--- config.mk ---
export PLATFORM = asap7
export DESIGN_NAME = dbg_dump_ctrl
export DESIGN_NICKNAME = d
export VERILOG_FILES = /design/src/rtl/dbg_dump_ctrl.sv
export SDC_FILE = /design/constraint.sdc
export NUM_CORES = 2
export LEC_CHECK = 0
export ABC_AREA = 0
export ABC_CLOCK_PERIOD_IN_PS = 5620
export BUFFER_PORTS_ARGS = -buffer_cell BUFx2_ASAP7_75t_R
export CORE_MARGIN = 2
export CORE_UTILIZATION = 45
export CORNER = BC
export CTS_CLUSTER_SIZE = 25
export DETAILED_ROUTE_END_ITERATION = 8
export HOLD_SLACK_MARGIN = 5.0
export PLACE_DENSITY_LB_ADDON = 0.05
export SLEW_MARGIN = 10
export SYNTH_ARGS = -nofsm -noshare
export SYNTH_HDL_FRONTEND = slang
export SYNTH_SLANG_ARGS = --single-unit
export TNS_END_PERCENT = 50
--- constraint.sdc ---
# times in ps, capacitances in fF
create_clock -name clk -period 5620 [get_ports clk]
set_input_delay 843 -clock clk [delete_from_list [all_inputs] [get_ports clk]]
set_output_delay 843 -clock clk [all_outputs]
set_load 0.5 [all_outputs]
--- src/rtl/dbg_dump_ctrl.sv ---
`default_nettype none
// ============================================================================
// Module   : dbg_dump_ctrl
// Purpose  : Debug-dump controller between uart_rx, the pipeline under test
//            and the TX byte FIFO feeding uart_tx. A received command byte
//            optionally single-steps the pipeline clock. The controller then
//            snapshots NUM_WORDS debug words and streams them into the FIFO
//            one byte per cycle: word 0 first, least significant byte first.
//            The stream pauses whenever the FIFO reports full.
// Ports    : clk          - system clock
//            rst          - asynchronous active-high reset
//            rx_data      - received byte from uart_rx
//            rx_data_rdy  - one-cycle strobe, rx_data valid
//            dump_data    - flattened debug bus, word k at [k*WORD_W +: WORD_W]
//            fifo_full    - TX FIFO full flag
//            fifo_din     - byte written to the FIFO (registered)
//            fifo_wr_en   - FIFO write strobe (registered)
//            step_clk     - pipeline clock, one clk cycle high per step
//            busy         - controller is not idle
//            dump_done    - one-cycle pulse after the last byte of a dump
// Options  : DBG_DUMP_HEADER_EN - when defined, each dump starts with two
//            header bytes: 0xA5 and then an 8-bit frame counter.
// Revision : 1.0 - initial release
// ============================================================================
module dbg_dump_ctrl #(
  parameter int         NUM_WORDS     = 34,
  parameter int         WORD_W        = 32,
  parameter logic [7:0] STEP_CMD      = 8'h41,
  parameter logic [7:0] DUMP_CMD      = 8'h44,
  parameter int         SETTLE_CYCLES = 2
) (
  input  logic                        clk,
  input  logic                        rst,
  input  logic [7:0]                  rx_data,
  input  logic                        rx_data_rdy,
  input  logic [NUM_WORDS*WORD_W-1:0] dump_data,
  input  logic                        fifo_full,
  output logic [7:0]                  fifo_din,
  output logic                        fifo_wr_en,
  output logic                        step_clk,
  output logic                        busy,
  output logic                        dump_done
);

  localparam int DATA_W    = NUM_WORDS * WORD_W;
  localparam int PAY_BYTES = DATA_W / 8;
`ifdef DBG_DUMP_HEADER_EN
  localparam int HDR_BYTES = 2;
`else
  localparam int HDR_BYTES = 0;
`endif
  localparam int TOTAL = PAY_BYTES + HDR_BYTES;
  // The index must be able to hold TOTAL itself. SEND spends one extra
  // cycle at index TOTAL so that the last registered write is on the bus
  // before DONE is entered.
  localparam int IDX_W = $clog2(TOTAL + 1);
  localparam logic [IDX_W-1:0] IDX_END     = IDX_W'(TOTAL);
  localparam logic [3:0]       SETTLE_LAST = 4'(SETTLE_CYCLES - 1);

  generate
    if ((WORD_W % 8) != 0 || WORD_W < 8) begin : g_bad_word_w
      $error("dbg_dump_ctrl: WORD_W must be a non-zero multiple of 8");
    end
    if (NUM_WORDS < 1 || NUM_WORDS > 255) begin : g_bad_num_words
      $error("dbg_dump_ctrl: NUM_WORDS must be in 1..255");
    end
    if (SETTLE_CYCLES < 1 || SETTLE_CYCLES > 15) begin : g_bad_settle
      $error("dbg_dump_ctrl: SETTLE_CYCLES must be in 1..15");
    end
  endgenerate

  typedef enum logic [2:0] {
    ST_IDLE   = 3'd0,
    ST_STEP   = 3'd1,
    ST_SETTLE = 3'd2,
    ST_SNAP   = 3'd3,
    ST_SEND   = 3'd4,
    ST_DONE   = 3'd5
  } state_t;

  state_t              state_q,     state_d;
  logic [IDX_W-1:0]    idx_q,       idx_d;
  logic [3:0]          settle_q,    settle_d;
  logic [DATA_W-1:0]   snap_q,      snap_d;
  logic [7:0]          fifo_din_q,  fifo_din_d;
  logic                fifo_wr_q,   fifo_wr_d;
  logic                step_clk_q,  step_clk_d;
  logic                dump_done_q, dump_done_d;

  logic [IDX_W-1:0]    pay_idx;
  logic [7:0]          pay_byte;
  logic [7:0]          send_byte;

  // --------------------------------------------------------------------------
  // Byte selection from the snapshot
  // --------------------------------------------------------------------------
`ifdef DBG_DUMP_HEADER_EN
  logic [7:0] frame_q, frame_d;

  // The header occupies stream positions 0 and 1. At those positions the
  // payload index wraps past every valid payload byte, so it never aliases.
  assign pay_idx = idx_q - IDX_W'(HDR_BYTES);

  always_comb begin
    if (idx_q == IDX_W'(0)) begin
      send_byte = 8'hA5;
    end else if (idx_q == IDX_W'(1)) begin
      send_byte = frame_q;
    end else begin
      send_byte = pay_byte;
    end
  end

  // The frame counter advances once per completed dump and wraps 255 -> 0.
  always_comb begin
    frame_d = frame_q;
    if (state_q == ST_DONE) begin
      frame_d = frame_q + 8'd1;
    end
  end

  always_ff @(posedge clk or posedge rst) begin
    if (rst) begin
      frame_q <= 8'h00;
    end else begin
      frame_q <= frame_d;
    end
  end
`else
  assign pay_idx   = idx_q;
  assign send_byte = pay_byte;
`endif

  always_comb begin
    pay_byte = 8'h00;
    for (int i = 0; i < PAY_BYTES; i++) begin
      if (pay_idx == IDX_W'(i)) begin
        pay_byte = snap_q[i*8 +: 8];
      end
    end
  end

  // --------------------------------------------------------------------------
  // Next-state and output logic
  // --------------------------------------------------------------------------
  always_comb begin
    state_d     = state_q;
    idx_d       = idx_q;
    settle_d    = settle_q;
    snap_d      = snap_q;
    fifo_din_d  = fifo_din_q;
    fifo_wr_d   = 1'b0;
    step_clk_d  = 1'b0;
    dump_done_d = 1'b0;

    case (state_q)
      ST_IDLE: begin
        // Commands are only looked at here. Strobes in any other state are
        // dropped, so there is no queuing.
        if (rx_data_rdy) begin
          if (rx_data == STEP_CMD) begin
            state_d = ST_STEP;
          end else if (rx_data == DUMP_CMD) begin
            state_d = ST_SNAP;
          end
        end
      end

      ST_STEP: begin
        settle_d = 4'd0;
        state_d  = ST_SETTLE;
      end

      ST_SETTLE: begin
        if (settle_q == SETTLE_LAST) begin
          settle_d = 4'd0;
          state_d  = ST_SNAP;
        end else begin
          settle_d = settle_q + 4'd1;
        end
      end

      ST_SNAP: begin
        snap_d  = dump_data;
        idx_d   = '0;
        state_d = ST_SEND;
      end

      ST_SEND: begin
        if (idx_q == IDX_END) begin
          // The last byte is now on the bus. Finish without writing again.
          state_d = ST_DONE;
        end else if (!fifo_full) begin
          // The full flag is one cycle late, so the write decision uses the
          // live flag. The decision and the byte are registered together.
          fifo_wr_d  = 1'b1;
          fifo_din_d = send_byte;
          idx_d      = idx_q + IDX_W'(1);
        end
      end

      ST_DONE: begin
        idx_d   = '0;
        state_d = ST_IDLE;
      end

      default: begin
        state_d = ST_IDLE;
      end
    endcase

    // Registered so that step_clk and dump_done line up exactly with the
    // STEP and DONE state cycles.
    step_clk_d  = (state_d == ST_STEP);
    dump_done_d = (state_d == ST_DONE);
  end

  // --------------------------------------------------------------------------
  // State registers
  // --------------------------------------------------------------------------
  always_ff @(posedge clk or posedge rst) begin
    if (rst) begin
      state_q     <= ST_IDLE;
      idx_q       <= '0;
      settle_q    <= 4'd0;
      snap_q      <= '0;
      fifo_din_q  <= 8'h00;
      fifo_wr_q   <= 1'b0;
      step_clk_q  <= 1'b0;
      dump_done_q <= 1'b0;
    end else begin
      state_q     <= state_d;
      idx_q       <= idx_d;
      settle_q    <= settle_d;
      snap_q      <= snap_d;
      fifo_din_q  <= fifo_din_d;
      fifo_wr_q   <= fifo_wr_d;
      step_clk_q  <= step_clk_d;
      dump_done_q <= dump_done_d;
    end
  end

  assign fifo_din   = fifo_din_q;
  assign fifo_wr_en = fifo_wr_q;
  assign step_clk   = step_clk_q;
  assign dump_done  = dump_done_q;
  assign busy       = (state_q != ST_IDLE);

endmodule
`default_nettype wire
==> flow_summary.yaml <==
setup_path:
  crit_path_end_kind: "asynchronous set/reset pin"
  cpPeakStageDelay_ps: 50
  critical_path.top_delay_family: "buffers and inverters"
  crit_top_cell: "BUFx6f"
  crit_type: "in -> async"
  cp_num_buf_inv: 4
  cp-start-kind: "input port"
  cp.depth: 4
  cp_max_fo: 98
  cp.arrival_ps: 1184
  reg2reg_depth: 8
  cp_data_required_time_ps: 5728
  cp_slowest_cell: "BUFx6f"
  path_cells: "BUFx2 -> INVx3 -> BUFx6f -> BUFx6f"
global_route:
  grt_use_total: 0.190
  grt_pass1_wl_mm: 44.9
  grt_pass1_vias: 51602
  grt_overflow: 0
  grt_start_max_net_pins: 122
cts:
  clkLatencyLatePin_ps: 94
  cts_tree: "done"
  cts-root-buf: "BUFx8"
  cts_made_buffers: 59
  clkSinkCount: 1114
  post_cts_resized: 0
  path_clk_slew_ps: 15
  post-cts-setup-buffers: 0
  cts_hold_buf: 0
  cts.htree.levels: 2
  clock_path_buffers: 3
routing:
  drt_iter0_drc: 2653
  ant_nets: 0
  first_pass_iters: 5
  drt_wl_total_mm: 34.9
  wl_m3_mm: 14.4
  wl_per_cell_um: 4.94
  top_layer_used: "M6"
  vias: 64278
  wl_m2_mm: 9.88
  drt_drc_violations_left: 0
  avgViaCountPerCell: 9.08
  wl_m4_mm: 6.99
yosys:
  postSynthCellCount: 4759
  syn_area_per_cell_um2: 0.165
  ys_dominant_reg_cell: "DFFASRHQNx1"
  syn-cell-area_um2: 787
  async_flop_share: 1.00
  ys_seq_area_frac: 0.536
  ys_ff_latch: 1114
  yosys_warnings: 1
  ys_types: 38
sta:
  skew_ps: 14.0
  final-hold-violation-count: 0
  tightest_slew_ps: 338
  rsz0062_at_grt: "no"
  setup_viol: 0
  max_freq_mhz: 930
  post-route-period-util: 0.191
  finalSetupTns_ps: 0
  fin_crit_ps: 1076
  slew_viol_final: 49
  slew_headroom: -0.0547
flow_run:
  maxCapViolCount: 0
pwr:
  vdd_ir_drop_max_mv: 0.457
  p_switching_uw: 453
  p_leak_uw: 0.464
  seq_power_share: 0.472
  powerDensity_nw_per_um2: 1530
  p_sw_frac: 0.320
  internal_power_uw: 962
  p_clk_frac: 0.165
  comb_power_share: 0.363
  p_total_uw: 1420
final_layout:
  area_growth_pct: 17.7
  num-nets-final: 7747
  layout_commonest_cell: "BUFx2"
  n_antenna_cell: 0
  final_cell_mix: "1115 x BUFx2, 1114 x DFFASRHQNx1, 1114 x TIEHIx1"
  nFillCells: 9196
  drive_above_1_share: 0.444
floorplanning:
  die_x_um: 45.8
  core_area_um2: 1740
  start_util: 0.454
  rows: 154
  die_y_um: 45.8
  ioPinCount: 1112
  dieArea_um2: 2100
status:
  violations: "slew limit"
  status: "finished with violations"
worst_hold_path:
  hold_depth: 1
  min_path_type: "reg -> reg"
place:
  dp_hpwl_mm: 26.0
  portBuffers: 1111
  gp_congestion: 0.626
flip-flops by register name, indices dropped and copies added, names as in the netlist:
signal and flops:
settle_q 4, step_clk 1, snap_q 1088, dump_done 1, state_q 3, fifo_wr_en 1
fifo_din 8, idx_q 8
cells by family after synthesis:
kind of cell,after synthesis,synth area share
AO/OA/AOI/OAI,1661,0.245
AND/OR/NAND/NOR,1476,0.169
flip-flops,1114,0.536
other,1,0.0000556
XOR/XNOR,4,0.000815
buffers and inverters,503,0.0488
power by group through the flow:
stage,Clock [uW],Combinational (uW),Sequential [uW]
5_1_grt,241,530,672
6_report,234,514,668
4_1_cts,232,504,664
2_1_floorplan,0,447,689
3_3_place_gp,0,498,670
3_5_place_dp,0,501,670
cell type report:
cell class,instances,area [um2],area share
sequential,1114,422,0.456
multi-input combinational,3141,327,0.353
timing repair buffer,1185,90.6,0.0978
tie,1114,48.7,0.0526
clock buffer,88,23.9,0.0258
tap,386,11.3,0.0122
inverter,32,1.50,0.00162
clock inverter,17,1.41,0.00153
through the flow:
stage / util / setup slack, ps / cell area, um2 / hold slack [ps] / cells
4_1_cts: 0.532 / 4564 / 924 / 39.0 / 7069
6_report: 0.534 / 4544 / 926 / 39.3 / 7077
2_1_floorplan: - / 2619 / 836 / 37.3 / 5872
3_3_place_gp: 0.518 / 4516 / 898 / 39.0 / 6964
5_1_grt: 0.534 / 4558 / 926 / 40.5 / 7077
3_5_place_dp: 0.518 / 4516 / 898 / 38.8 / 6964
path summary, 6_finish.rpt:
kind | endpoint | startpoint | slack, ps
max in group clk | busy | state_q[2]$_DFF_PP0_ | 4575
setup reg to reg | snap_q[1067]$_DFFE_PP0P_ | state_q[2]$_DFF_PP0_ | 4923
hold / removal | fifo_din[7]$_DFFE_PP0P_ | fifo_din[7]$_DFFE_PP0P_ | 39
setup / recovery | snap_q[1073]$_DFFE_PP0P_ | rst | 4544
hold reg to reg | fifo_din[7]$_DFFE_PP0P_ | fifo_din[7]$_DFFE_PP0P_ | 39
min in group asynchronous | step_clk$_DFF_PP0_ | rst | 774
cells in the mapped netlist (5+ instances only):
library cell  number  area share
AND3x1            21      0.0023
AND4x1            90       0.012
AND5x1            53      0.0079
AO21x1            20      0.0022
BUFx2            390       0.036
BUFx3             54      0.0060
BUFx4f             8      0.0012
BUFx6f            18      0.0033
DFFASRHQNx1     1114        0.54
INVx1             29      0.0016
NAND2x1         1106        0.12
NAND3x1            9      0.0018
OA211x2           13      0.0019
OA21x2          1112        0.14
OA222x2           12      0.0027
OA22x2           135       0.025
OA31x2             5      0.0014
OA33x2           353       0.065
OAI21x1            5     0.00074
OR2x2             17      0.0019
OR3x1            147       0.016
OR3x2              7     0.00091
OR4x1             13      0.0017
worst register-to-register path, stage by stage, from the launching register on:
cell and delay [ps]:
DFFASRHQNx1 63, INVx1 14, OR3x4 50, BUFx6f 122, BUFx6f 141, BUFx6f 101, BUFx6f 101, NAND2x1 69
OA21x2 19
routing by layer:
metal,track usage,vias to the layer above
M1,-,19949
M7,0,-
M4,0.140,1083
M5,0.117,26
M2,0.373,36550
M6,0.00130,0
M3,0.324,6670
(Power assumes the default switching activity.)
